File: src/rtl/run_ctrl_mod14_pkg.sv
// Shared types and constants for the mod-14 run controller and its expected-count tracker.
package run_ctrl_pkg;

    localparam int CNT_W   = 4;
    localparam int MODULUS = 14;
    localparam int MOD_MAX = MODULUS - 1;

    typedef enum logic [2:0] {
        ST_IDLE,
        ST_START,
        ST_RUN,
        ST_STOP1,
        ST_STOP2,
        ST_CHECK,
        ST_DONE
    } state_e;

endpackage

File: src/rtl/run_ctrl_mod14_tracker.sv
// Expected-count register: loads a snapshot, then increments with wrap at MODULUS-1.
module mod14_tracker
    import run_ctrl_pkg::*;
#(
    parameter int MODULUS = run_ctrl_pkg::MODULUS
) (
    input  logic             clk,
    input  logic             reset_n,
    input  logic             i_load,
    input  logic [CNT_W-1:0] i_load_val,
    input  logic             i_inc,
    output logic [CNT_W-1:0] o_count
);

    logic [CNT_W-1:0] r_count;

    // NOTE: sequential state uses non-blocking assignments so every flop samples pre-edge values.
    always_ff @(posedge clk or negedge reset_n) begin
        if (!reset_n) begin
            r_count <= '0;
        end else if (i_load) begin
            r_count <= i_load_val;
        end else if (i_inc) begin
            // Wrap is decided before incrementing, so 14 and 15 are never reached.
            r_count <= (r_count == CNT_W'(MODULUS - 1)) ? '0 : r_count + CNT_W'(1);
        end
    end

    assign o_count = r_count;

endmodule

File: src/rtl/run_ctrl_mod14.sv
// Start/stop initiator for a mod-14 counter: runs it for cmd_len increments and checks the final count.
module run_ctrl_mod14
    import run_ctrl_pkg::*;
#(
    parameter int LEN_W       = 8,
    parameter int MODULUS     = run_ctrl_pkg::MODULUS,
    parameter int ACK_TIMEOUT = 4
) (
    input  logic             clk,
    input  logic             reset_n,
    input  logic             cmd_valid,
    output logic             cmd_ready,
    input  logic [LEN_W-1:0] cmd_len,
    output logic             start,
    output logic             stop,
    input  logic [CNT_W-1:0] count_in,
    input  logic             stop_d2,
    output logic             busy,
    output logic             done,
    output logic             count_ok,
    output logic             ack_timeout,
    output logic [CNT_W-1:0] result_count
);

    localparam int WAIT_W = $clog2(ACK_TIMEOUT + 1);

    state_e           r_state, w_state_nxt;
    logic [LEN_W-1:0] r_len, r_remaining;
    logic [WAIT_W-1:0] r_wait;
    logic             r_start, r_stop, r_done, r_count_ok, r_ack_timeout;
    logic [CNT_W-1:0] r_result;
    logic [CNT_W-1:0] w_exp;
    logic             w_accept, w_exp_load, w_exp_inc, w_finish_ok, w_finish_to;

    assign w_accept = cmd_valid && (r_state == ST_IDLE);

    mod14_tracker #(.MODULUS(MODULUS)) u_tracker (
        .clk        (clk),
        .reset_n    (reset_n),
        .i_load     (w_exp_load),
        .i_load_val (count_in),
        .i_inc      (w_exp_inc),
        .o_count    (w_exp)
    );

    always_ff @(posedge clk or negedge reset_n) begin
        if (!reset_n) r_state <= ST_IDLE;
        else          r_state <= w_state_nxt;
    end

    // NOTE: every signal gets a default first so no path leaves one unassigned (no latches).
    always_comb begin
        w_state_nxt = r_state;
        w_exp_load  = 1'b0;
        w_exp_inc   = 1'b0;
        w_finish_ok = 1'b0;
        w_finish_to = 1'b0;
        case (r_state)
            ST_IDLE: begin
                if (w_accept) begin
                    if (cmd_len == '0) begin
                        w_state_nxt = ST_DONE;
                        w_finish_ok = 1'b1;
                    end else begin
                        w_state_nxt = ST_START;
                    end
                end
            end
            ST_START: begin
                w_exp_load  = 1'b1;
                w_state_nxt = (r_len == LEN_W'(1)) ? ST_STOP1 : ST_RUN;
            end
            ST_RUN: begin
                w_exp_inc = 1'b1;
                if (r_remaining == LEN_W'(1)) w_state_nxt = ST_STOP1;
            end
            // The counter is still enabled on the STOP1 edge: that is the final increment.
            ST_STOP1: begin
                w_exp_inc   = 1'b1;
                w_state_nxt = ST_STOP2;
            end
            ST_STOP2: w_state_nxt = ST_CHECK;
            ST_CHECK: begin
                if (stop_d2) begin
                    w_state_nxt = ST_DONE;
                    w_finish_ok = (count_in == w_exp);
                end else if (r_wait == WAIT_W'(ACK_TIMEOUT - 1)) begin
                    w_state_nxt = ST_DONE;
                    w_finish_ok = (count_in == w_exp);
                    w_finish_to = 1'b1;
                end
            end
            ST_DONE: w_state_nxt = ST_IDLE;
            default: w_state_nxt = ST_IDLE;
        endcase
    end

    // Pulses are registered from the next state so they line up with the state they belong to.
    always_ff @(posedge clk or negedge reset_n) begin
        if (!reset_n) begin
            r_start       <= 1'b0;
            r_stop        <= 1'b0;
            r_done        <= 1'b0;
            r_count_ok    <= 1'b0;
            r_ack_timeout <= 1'b0;
            r_result      <= '0;
            r_len         <= '0;
            r_remaining   <= '0;
            r_wait        <= '0;
        end else begin
            r_start <= (w_state_nxt == ST_START);
            r_stop  <= (w_state_nxt == ST_STOP1) || (w_state_nxt == ST_STOP2);
            r_done  <= (w_state_nxt == ST_DONE);
            if (w_accept) r_len <= cmd_len;
            if (r_state == ST_START)    r_remaining <= r_len - LEN_W'(1);
            else if (r_state == ST_RUN) r_remaining <= r_remaining - LEN_W'(1);
            r_wait <= (r_state == ST_CHECK) ? r_wait + WAIT_W'(1) : '0;
            if (w_state_nxt == ST_DONE) begin
                r_result      <= count_in;
                r_count_ok    <= w_finish_ok;
                r_ack_timeout <= w_finish_to;
            end
        end
    end

    assign cmd_ready    = (r_state == ST_IDLE);
    assign busy         = (r_state != ST_IDLE);
    assign start        = r_start;
    assign stop         = r_stop;
    assign done         = r_done;
    assign count_ok     = r_count_ok;
    assign ack_timeout  = r_ack_timeout;
    assign result_count = r_result;

endmodule
File: config.mk
export PLATFORM = ihp-sg13g2
export DESIGN_NAME = run_ctrl_mod14
export DESIGN_NICKNAME = d
export VERILOG_FILES = /design/src/rtl/run_ctrl_mod14_pkg.sv /design/src/rtl/run_ctrl_mod14_tracker.sv /design/src/rtl/run_ctrl_mod14.sv
export SDC_FILE = /design/constraint.sdc
export NUM_CORES = 1
export LEC_CHECK = 0
export BUFFER_PORTS_ARGS = -buffer_cell sg13g2_buf_2
export CELL_PAD_IN_SITES_DETAIL_PLACEMENT = 0
export CELL_PAD_IN_SITES_GLOBAL_PLACEMENT = 2
export CORE_MARGIN = 20
export CORE_UTILIZATION = 36
export CTS_BUF_LIST = sg13g2_buf_4 sg13g2_buf_8
export CTS_CLUSTER_DIAMETER = 100
export DETAILED_ROUTE_END_ITERATION = 12
export PLACE_DENSITY = 0.75
export SLEW_MARGIN = 20
export SYNTH_ARGS = -nofsm -noshare
export SYNTH_HDL_FRONTEND = slang
export SYNTH_HIERARCHICAL = 1
export SYNTH_SLANG_ARGS = --single-unit
export TNS_END_PERCENT = 100
File: constraint.sdc
create_clock -name clk -period 1 [get_ports clk]
set_input_delay 0.2 -clock clk [delete_from_list [all_inputs] [get_ports clk]]
set_output_delay 0.2 -clock clk [all_outputs]
set_load 0.01 [all_outputs]
==> flow_summary_export.csv, run 1 <==
group,metric,value,unit
status,status,"complete, no violations",
pwr,leakage,0.302,uW
route,drc_errors,0,
logic_synthesis,ys_top_cells_by_area,"dfrbpq_1 53%, mux2_1 9.1%, xnor2_1 4.1%",
floorplan,dieArea,18100,um2
critical_path,r2r-end,"r_remaining[7]",
route,routedWlPerCell,23.5,um
logic_synthesis,synth_area,3210,um2
critical_path,r2r_start,"r_remaining[1]",
job,maxCapViolations,0,
route,drt_iter0_markers,54,
clock_network,clockBufferDepth,2,
critical_path,worst_ep_arrival_time,1.08,ns
critical_path,r2r_cells,4,
critical_path,path_class,"register to register",
finish,fillers,523,
critical_path,required,1.11,ns
finish,final_common_cell,"buf_2",
route,dr.pass1.iters,4,
critical_path,r2r_slack,0.03,ns
logic_synthesis,ys_warn_count,4,
route,wirelength,5850,um
grt,antenna_found_initial,0,
logic_synthesis,avgSynthCellArea,19.0,um2
timing,drv_slew,0,
timing,finalHoldViolations,0,
timing,slew_headroom,91.0,%
worst_hold_path,min_to,"ack_timeout",
critical_path,cp_max_fo,4,
logic_synthesis,synth_top_area_share,53.5,%
clock_network,cts_sinks,35,
placement,dp_hpwl,4570,um
route,metal4_length,120,um
critical_path,crit_slowest_cell,"or4_1",
clock_network,clk_pin_slew,0.04,ns
logic_synthesis,dominantRegCellSynth,"dfrbpq_1",
clock_network,cts_buffers,9,
critical_path,cpPeakStageDelay,0.29,ns
route,wl_metal2,3060,um
floorplan,io_pins,27,
finish,instances_no_fill,249,
route,dr_wl_metal3,2670,um
clock_network,cts-root-buf,"buf_4",
floorplan,well_tap_count,0,
timing,fin_ws,0.0273,ns
grt,grt_max_degree,9,
grt,grt_first_pass_wirelength,9560,um
timing,setup_tns,0,ns
logic_synthesis,syn_nets,185,
finish,final_area,3960,um2
floorplan,die_h,134,um
clock_network,cts_tree,"done",
worst_hold_path,hold_path.class,"input port to register",
grt,overflow,0,
floorplan,rows,24,
route,ant_nets,0,
finish,most-common-layout-cells,"35 x buf_2, 32 x dfrbpq_1, 30 x buf_1, 16 x mux2_1, 15 x inv_1",
clock_network,htreeDepth,3,
timing,finalClockSkew,0.00522,ns
clock_network,hold_buffers,0,
logic_synthesis,synthCells,169,
grt,grt_usage,4.91,%
route,viasPerCell,5.67,
placement,post-place-ws,-0.136,ns
placement,postPlaceCellArea,3690,um2
timing,post-route-period-util,97.3,%
worst_hold_path,min_from,"stop_d2",
critical_path,end_kind,"register",
timing,tightest_slew,0.226,ns
floorplan,start_util,37.6,%
logic_synthesis,yosys.area.top_type,"dfrbpq_1",
pwr,powerDensity,1410,nW/um2
critical_path,crit_chain,"or4_1, nor4_2, xor2_1, mux2_1",
finish,nNetsFinal,260,
placement,dpl.cell_count,227,
timing,holdWs,0.109,ns
timing,fanout_violations,0,
finish,layout-drive-gt1-share,25.3,%
grt,grt_pass1_vias,1545,
placement,port_buffers,26,
finish,areaGrowthSynthToFinish,23.5,%
floorplan,core_area,8530,um2
worst_hold_path,hold_depth,2,
timing,setup_viol,0,
placement,place.gp.congestion,0.517,
timing,fmax,1030,MHz
finish,diodes,0,
pwr,vdd_drop_max,9.16,mV
timing,fin_crit,0.973,ns
timing,rsz0062_at_grt,"yes",
clock_network,clk_latency,0.23,ns
logic_synthesis,synth_seq_area_share,53.5,%
logic_synthesis,ys_ff_latch,35,
floorplan,die_w,134,um
critical_path,start_kind,"register",
logic_synthesis,synth.distinct_cells,30,
route,vias,1411,
## worst max path at each step
stage          slack (ns)           start  cells past startpoint              end
2_1_floorplan       -0.02      r_state[0]                      4  result_count[0]
3_3_place_gp        -0.11      cmd_len[6]                      6  result_count[1]
3_5_place_dp        -0.14      cmd_len[6]                      6  result_count[1]
4_1_cts             -0.01      r_state[2]                      4             busy
5_1_grt             -0.06      r_state[2]                      4             busy
6_report             0.03  r_remaining[1]                      4   r_remaining[7]
## critical path, delay by kind of cell (launching register included)
family,cells,cell delay (ns)
simple gates,2,0.44
mux,1,0.10
flops,1,0.18
xor+xnor,1,0.13
## logic make-up after synthesis
group                     Yosys count  synth area share (%)
and+or+nand+nor                    68                  21.1
muxes                              16                  9.06
xor gates and xnor gates           16                  7.24
AOI/OAI and AO/OA                  22                  6.73
DFF                                35                  53.5
buffers and inverters              12                  2.43
## power by group
part           switching (uW)  total (uW)  internal, uW
sequential                283        3030          2740
combinational             880        1870           991
clock                     340         691           350
total                    1500        5590          4090
## flip-flops by register name (all words and copies together), names as in the netlist
| name | count |
|---|---|
| start | 1 |
| ack_timeout | 1 |
| u_tracker/o_count | 4 |
| result_count | 4 |
| count_ok | 1 |
| done | 1 |
| r_len | 8 |
| r_remaining | 8 |
| stop | 1 |
| r_wait | 3 |
| r_state | 3 |
## layout make-up
cell class / count / area [um2] / area share (%)
Sequential cell: 35 / 1720 / 43.4
Multi-Input combinational cell: 122 / 1460 / 37.0
Timing Repair Buffer: 66 / 550 / 13.9
Clock buffer: 9 / 131 / 3.30
Inverter: 10 / 58.1 / 1.47
Clock inverter: 7 / 38.1 / 0.962
## per-stage QoR
step           utilization, %  total power (uW)
2_1_floorplan               -              4170
3_3_place_gp             43.2              4770
3_5_place_dp             43.2              4830
4_1_cts                  45.8              5580
5_1_grt                  46.4              5920
6_report                 46.4              5590
## synthesized netlist by cell type (3+ instances only)
| cell | count |
|---|---|
| dfrbpq_1 | 35 |
| mux2_1 | 16 |
| nand2_1 | 10 |
| o21ai_1 | 10 |
| inv_1 | 9 |
| xnor2_1 | 9 |
| nor4_1 | 8 |
| a21oi_1 | 7 |
| xor2_1 | 7 |
| nand2b_1 | 6 |
| nor2_1 | 6 |
| nor3_1 | 6 |
| nand3_1 | 5 |
| nor2b_1 | 5 |
| or2_1 | 4 |
| and2_1 | 3 |
| nand4_1 | 3 |
## timing repair
item | CTS | global route
resized for setup | 2 | 10
setup endpoints to repair | 7 | 14
setup buffers | 5 | 1
gates cloned | 0 | 0
pin swaps | 1 | 2
## routing by layer
layer / GRT usage (%) / vias up / share of wire, %
Metal1: - / 779 / -
Metal2: 12.3 / 618 / 52
Metal3: 7.86 / 14 / 46
Metal4: 0 / 0 / 2.1
Metal5: 0 / - / 0
(Power assumes the default switching activity.)
==> inputs of run 2 (changes only) <==
--- a/config.mk
+++ b/config.mk
@@ -14,5 +14,5 @@
 export CTS_CLUSTER_DIAMETER = 100
 export DETAILED_ROUTE_END_ITERATION = 12
-export PLACE_DENSITY = 0.75
+export PLACE_DENSITY_LB_ADDON = 0.2
 export SLEW_MARGIN = 20
 export SYNTH_ARGS = -nofsm -noshare
==> constraint.sdc (replaced) <==
create_clock -name clk -period 1 [get_ports clk]
set_input_delay 0.05 -clock clk [delete_from_list [all_inputs] [get_ports clk]]
set_output_delay 0.05 -clock clk [all_outputs]
set_load 0.01 [all_outputs]
==> run 2 against run 1 <==
Compared with the run above: combinational power down 3%; die area unchanged; sequential share of layout area is 0.45 points higher; critical endpoint is now r_remaining[6].
==> flow_summary_export.csv, run 2 (synthesis results as in run 1) <==
group,metric,value,unit
timing,setup_viol,0,
floorplan,start_util,37.6,%
floorplan,well_tap_count,0,
finish,seqCellArea,1720,um2
timing,fanout_violations,0,
clock_network,clk_pin_slew,0.04,ns
finish,final_common_cell,"buf_2",
worst_hold_path,hold_path.class,"input port to register",
grt,grt_pass1_vias,1536,
clock_network,htreeDepth,3,
pwr,intPower,4060,uW
grt,grt_max_degree,9,
placement,dp_hpwl,4660,um
pwr,power_frac_clock,12.3,%
placement,dpl.cell_count,217,
timing,rsz0062_at_grt,"yes",
timing,fin_crit,0.994,ns
timing,slew_headroom,90.6,%
placement,port_buffers,26,
finish,layout-drive-gt1-share,27.1,%
finish,most-common-layout-cells,"33 x buf_2, 31 x dfrbpq_1, 18 x buf_1, 16 x mux2_1, 13 x inv_1",
route,dr.pass1.iters,3,
floorplan,io_pins,27,
worst_hold_path,hold_depth,3,
clock_network,clockBufferDepth,2,
floorplan,core_area,8530,um2
grt,grt_first_pass_wirelength,9710,um
route,drc_errors,0,
grt,overflow,0,
finish,diodes,0,
floorplan,dieArea,18100,um2
clock_network,clk_latency,0.23,ns
route,vias,1393,
status,status,"complete, no violations",
critical_path,r2r_cells,4,
pwr,leakage,0.305,uW
placement,place.gp.congestion,0.489,
finish,instances_no_fill,236,
pwr,p_sw,1540,uW
timing,tightest_slew,0.236,ns
floorplan,die_h,134,um
pwr,p_comb_share,32.4,%
grt,grt_usage,5.01,%
finish,nNetsFinal,249,
clock_network,cts_buffers,9,
timing,drv_slew,0,
route,ant_nets,0,
route,routedWlPerCell,25.5,um
timing,holdWs,0.0108,ns
clock_network,cts-root-buf,"buf_4",
critical_path,required,1.10,ns
pwr,p_sw_share,27.5,%
route,viasPerCell,5.90,
pwr,powerDensity,1430,nW/um2
route,drt_iter0_markers,97,
finish,fillers,526,
critical_path,worst_ep_arrival_time,1.10,ns
timing,post-route-period-util,99.4,%
timing,fmax,1010,MHz
critical_path,start_kind,"register",
pwr,p_seq_share,55.3,%
finish,final_util,46.0,%
finish,multiInputGateArea,1480,um2
route,wirelength,6030,um
floorplan,rows,24,
critical_path,end_kind,"register",
clock_network,cts_tree,"done",
job,maxCapViolations,0,
finish,top_regs,"r_len (8), r_remaining (8)",
clock_network,cts_sinks,35,
critical_path,cp_max_fo,4,
timing,finalClockSkew,0.00241,ns
grt,antenna_found_initial,0,
finish,areaGrowthSynthToFinish,22.4,%
floorplan,die_w,134,um
critical_path,path_class,"register to register",
pwr,vdd_drop_max,9.99,mV
timing,finalHoldViolations,0,
## run 2: cell types whose count changed in the layout (fill, tap and decap cells not counted), sizes merged
cell         change
buf             -12
dlygate4sd3      +1
inv              -2
## run 2: cell type report
class	count	area share [%]
Inverter	10	1.48
Clock inverter	5	0.693
Clock buffer	9	3.33
Multi-Input combinational cell	122	37.7
Sequential cell	35	43.9
Timing Repair Buffer	55	12.9
## run 2: layer usage
metal	wire (um)	vias up	part of all wire (%)	track usage [%]
Metal5	0	-	0	0
Metal4	28	0	0.46	0
Metal3	2570	4	43	7.58
Metal2	3430	634	57	13.1
Metal1	-	755	-	-
## run 2: critical path, stage by stage, from the launching register on
cell and delay (ns):
dfrbpq_2 0.20, or4_1 0.28, nor4_2 0.18, xnor2_1 0.13, a22oi_1 0.09
## run 2: final timing paths
check | from | endpoint | slack (ns)
hold / removal | count_in[0] | u_tracker/o_count[0] | 0.01
setup / recovery | r_remaining[2] | r_remaining[6] | 0.006
setup reg to reg | r_remaining[2] | r_remaining[6] | 0.006
max in group asynchronous | reset_n | r_wait[0] | 0.55
min in group asynchronous | reset_n | r_remaining[1] | 0.06
hold reg to reg | r_wait[2] | r_wait[2] | 0.30
## run 2: repair_timing
action / CTS / global route
gates resized for setup: 2 / 10
endpoints found under the setup margin: 3 / 12
setup buffers: 0 / 4
pin swaps: 1 / 6
endpoints found under the hold margin: 1 / 0
hold buffers: 1 / 0
## run 2: power by group through the flow
stage	clock network, uW	registers (uW)	logic [uW]
floorplan	0	3050	1120
global placement	0	3070	1700
detailed placement	0	3100	1730
CTS	707	3080	1760
global route	765	3150	1990
finish	688	3090	1810
## run 2: metrics by stage
| step | power [uW] | setup WS (ns) | TNS, ns | area (um2) |
|---|---|---|---|---|
| final | 5590 | 0.00565 | 0 | 3920 |
| after global routing | 5900 | -0.0282 | -0.0620 | 3920 |
| after CTS | 5550 | -0.00298 | -0.00539 | 3840 |
| after detailed placement | 4830 | -0.0191 | -0.0191 | 3640 |
| after global placement | 4770 | 0.0238 | 0 | 3640 |
| after floorplan | 4170 | -0.0167 | -0.0669 | 3210 |
==> inputs of run 3 (changes only) <==
Clock period 1 ns to 0.9 ns, I/O delays scaled along.
==> run 3 against run 2 <==
Compared with the run above: the run now ends with negative setup slack unresolved; clock skew grew 0.0050 ns; sequential power grew 11%; routed wire length grew 2.5%; non-clock buffer count grew 28; largest cell class unchanged; highest routed layer unchanged.
==> flow_summary_export.csv, run 3 (synthesis results as in run 1) <==
group,metric,value,unit
placement,dpl.cell_count,241,
worst_hold_path,hold_path.class,"input port to register",
clock_network,clk_pin_slew,0.04,ns
route,vias,1466,
critical_path,cpPeakStageDelay,0.28,ns
timing,setup_viol,16,
critical_path,crit_chain,"or4_1, nor3_1, xor2_1, mux2_1",
clock_network,cts_sinks,35,
finish,areaGrowthSynthToFinish,32.0,%
route,dr_wl_metal3,2470,um
finish,most-common-layout-cells,"46 x buf_1, 29 x buf_2, 27 x dfrbpq_1, 16 x mux2_1, 14 x inv_1",
pwr,vdd_drop_max,11.4,mV
clock_network,cts_tree,"done",
timing,rsz0062_at_grt,"yes",
floorplan,die_w,134,um
placement,dp_hpwl,4800,um
critical_path,crit_slowest_cell,"or4_1",
timing,post-route-period-util,107,%
floorplan,start_util,37.6,%
floorplan,well_tap_count,0,
grt,grt_usage,4.94,%
timing,drv_slew,0,
critical_path,critPathBufInv,0,
timing,fmax,1040,MHz
finish,instances_no_fill,266,
timing,finalClockSkew,0.00737,ns
critical_path,end_kind,"register",
floorplan,die_h,134,um
clock_network,htreeDepth,3,
floorplan,io_pins,27,
grt,grt_first_pass_wirelength,9600,um
status,status,"finished with violations",
finish,top_regs,"r_len (8), r_remaining (8)",
timing,fin_crit,0.964,ns
job,maxCapViolations,0,
route,wl_metal2,3700,um
route,routedWlPerCell,23.2,um
finish,diodes,0,
route,metal4_length,13,um
clock_network,clockBufferDepth,2,
clock_network,cts-root-buf,"buf_4",
grt,antenna_found_initial,0,
clock_network,cts_buffers,9,
clock_network,clk_latency,0.22,ns
placement,place.gp.congestion,0.485,
grt,grt_max_degree,9,
finish,final_util,49.6,%
route,wirelength,6180,um
critical_path,worst_ep_arrival_time,1.07,ns
timing,finalHoldViolations,0,
grt,overflow,0,
pwr,leakage,0.291,uW
finish,nNetsFinal,277,
finish,final_common_cell,"buf_1",
route,ant_nets,0,
route,drt_iter0_markers,106,
critical_path,start_kind,"register",
timing,tightest_slew,0.219,ns
finish,layout-drive-gt1-share,27.8,%
route,dr.pass1.iters,4,
route,viasPerCell,5.51,
placement,port_buffers,26,
critical_path,path_class,"register to register",
status,failed_checks,"negative setup slack",
timing,slew_headroom,91.3,%
floorplan,dieArea,18100,um2
pwr,powerDensity,1550,nW/um2
critical_path,required,1.01,ns
floorplan,core_area,8530,um2
critical_path,cp_max_fo,4,
floorplan,rows,24,
grt,grt_pass1_vias,1533,
critical_path,critical-path-top-delay-family,"simple AND/OR/NAND/NOR gates",
timing,fanout_violations,0,
route,drc_errors,0,
timing,fin_ws,-0.0641,ns
==> run 3: cell count changes in the layout (fill, tap and decap cells not counted), moves of 2 or more <==
cell,previous run,this run
buf_1,18,46
buf_2,33,29
dfrbpq_1,31,27
dfrbpq_2,4,8
buf_8,2,5
a21oi_1,7,5
a21oi_2,0,2
==> run 3: final timing paths <==
path	start	slack, ns	depth (start not counted)	endpoint
hold reg to reg	r_wait[0]	0.28	1	r_wait[0]
setup / recovery	r_remaining[2]	-0.06	4	r_remaining[5]
setup reg to reg	r_remaining[2]	-0.06	4	r_remaining[5]
hold / removal	cmd_len[4]	0.02	2	r_len[4]
max in group asynchronous	reset_n	0.55	2	r_len[2]
min in group asynchronous	reset_n	0.06	1	r_remaining[6]
==> run 3: area by class of cell <==
| cell class | instances | area, um2 |
|---|---|---|
| fill | 505 | 4300 |
| sequential | 35 | 1730 |
| multi-input combinational | 122 | 1510 |
| timing repair buffer | 83 | 762 |
| clock buffer | 9 | 131 |
| inverter | 10 | 63.5 |
| clock inverter | 7 | 38.1 |
==> run 3: timing repair <==
action,CTS,global route
setup buffers,2,6
setup endpoints to repair,12,29
hold buffers,1,1
pin swaps,1,13
resized for setup,3,17
gates cloned,0,0
endpoints found under the hold margin,1,1
==> run 3: report_power, final <==
part	switching [uW]	internal (uW)	total, uW
registers	371	3070	3440
clock network	386	390	775
logic	1060	1290	2340
==> run 3: per-stage QoR <==
step           hold slack, ns  setup TNS [ns]  total power, uW  setup slack, ns  cell area [um2]
2_1_floorplan           0.117          -0.490             4680           -0.117             3250
3_3_place_gp            0.186          -0.119             5530          -0.0351             3880
3_5_place_dp            0.191          -0.335             5620          -0.0507             3880
4_1_cts               0.00347          -0.286             6440          -0.0612             4100
5_1_grt               0.00355           -1.33             6930           -0.121             4230
6_report               0.0229          -0.317             6560          -0.0641             4230
==> run 3: layer usage <==
metal	vias up	part of all wire (%)	global-route usage, %
Metal1	817	-	-
Metal5	-	0	0
Metal3	8	40	7.38
Metal4	0	0.21	0
Metal2	641	60	13.1
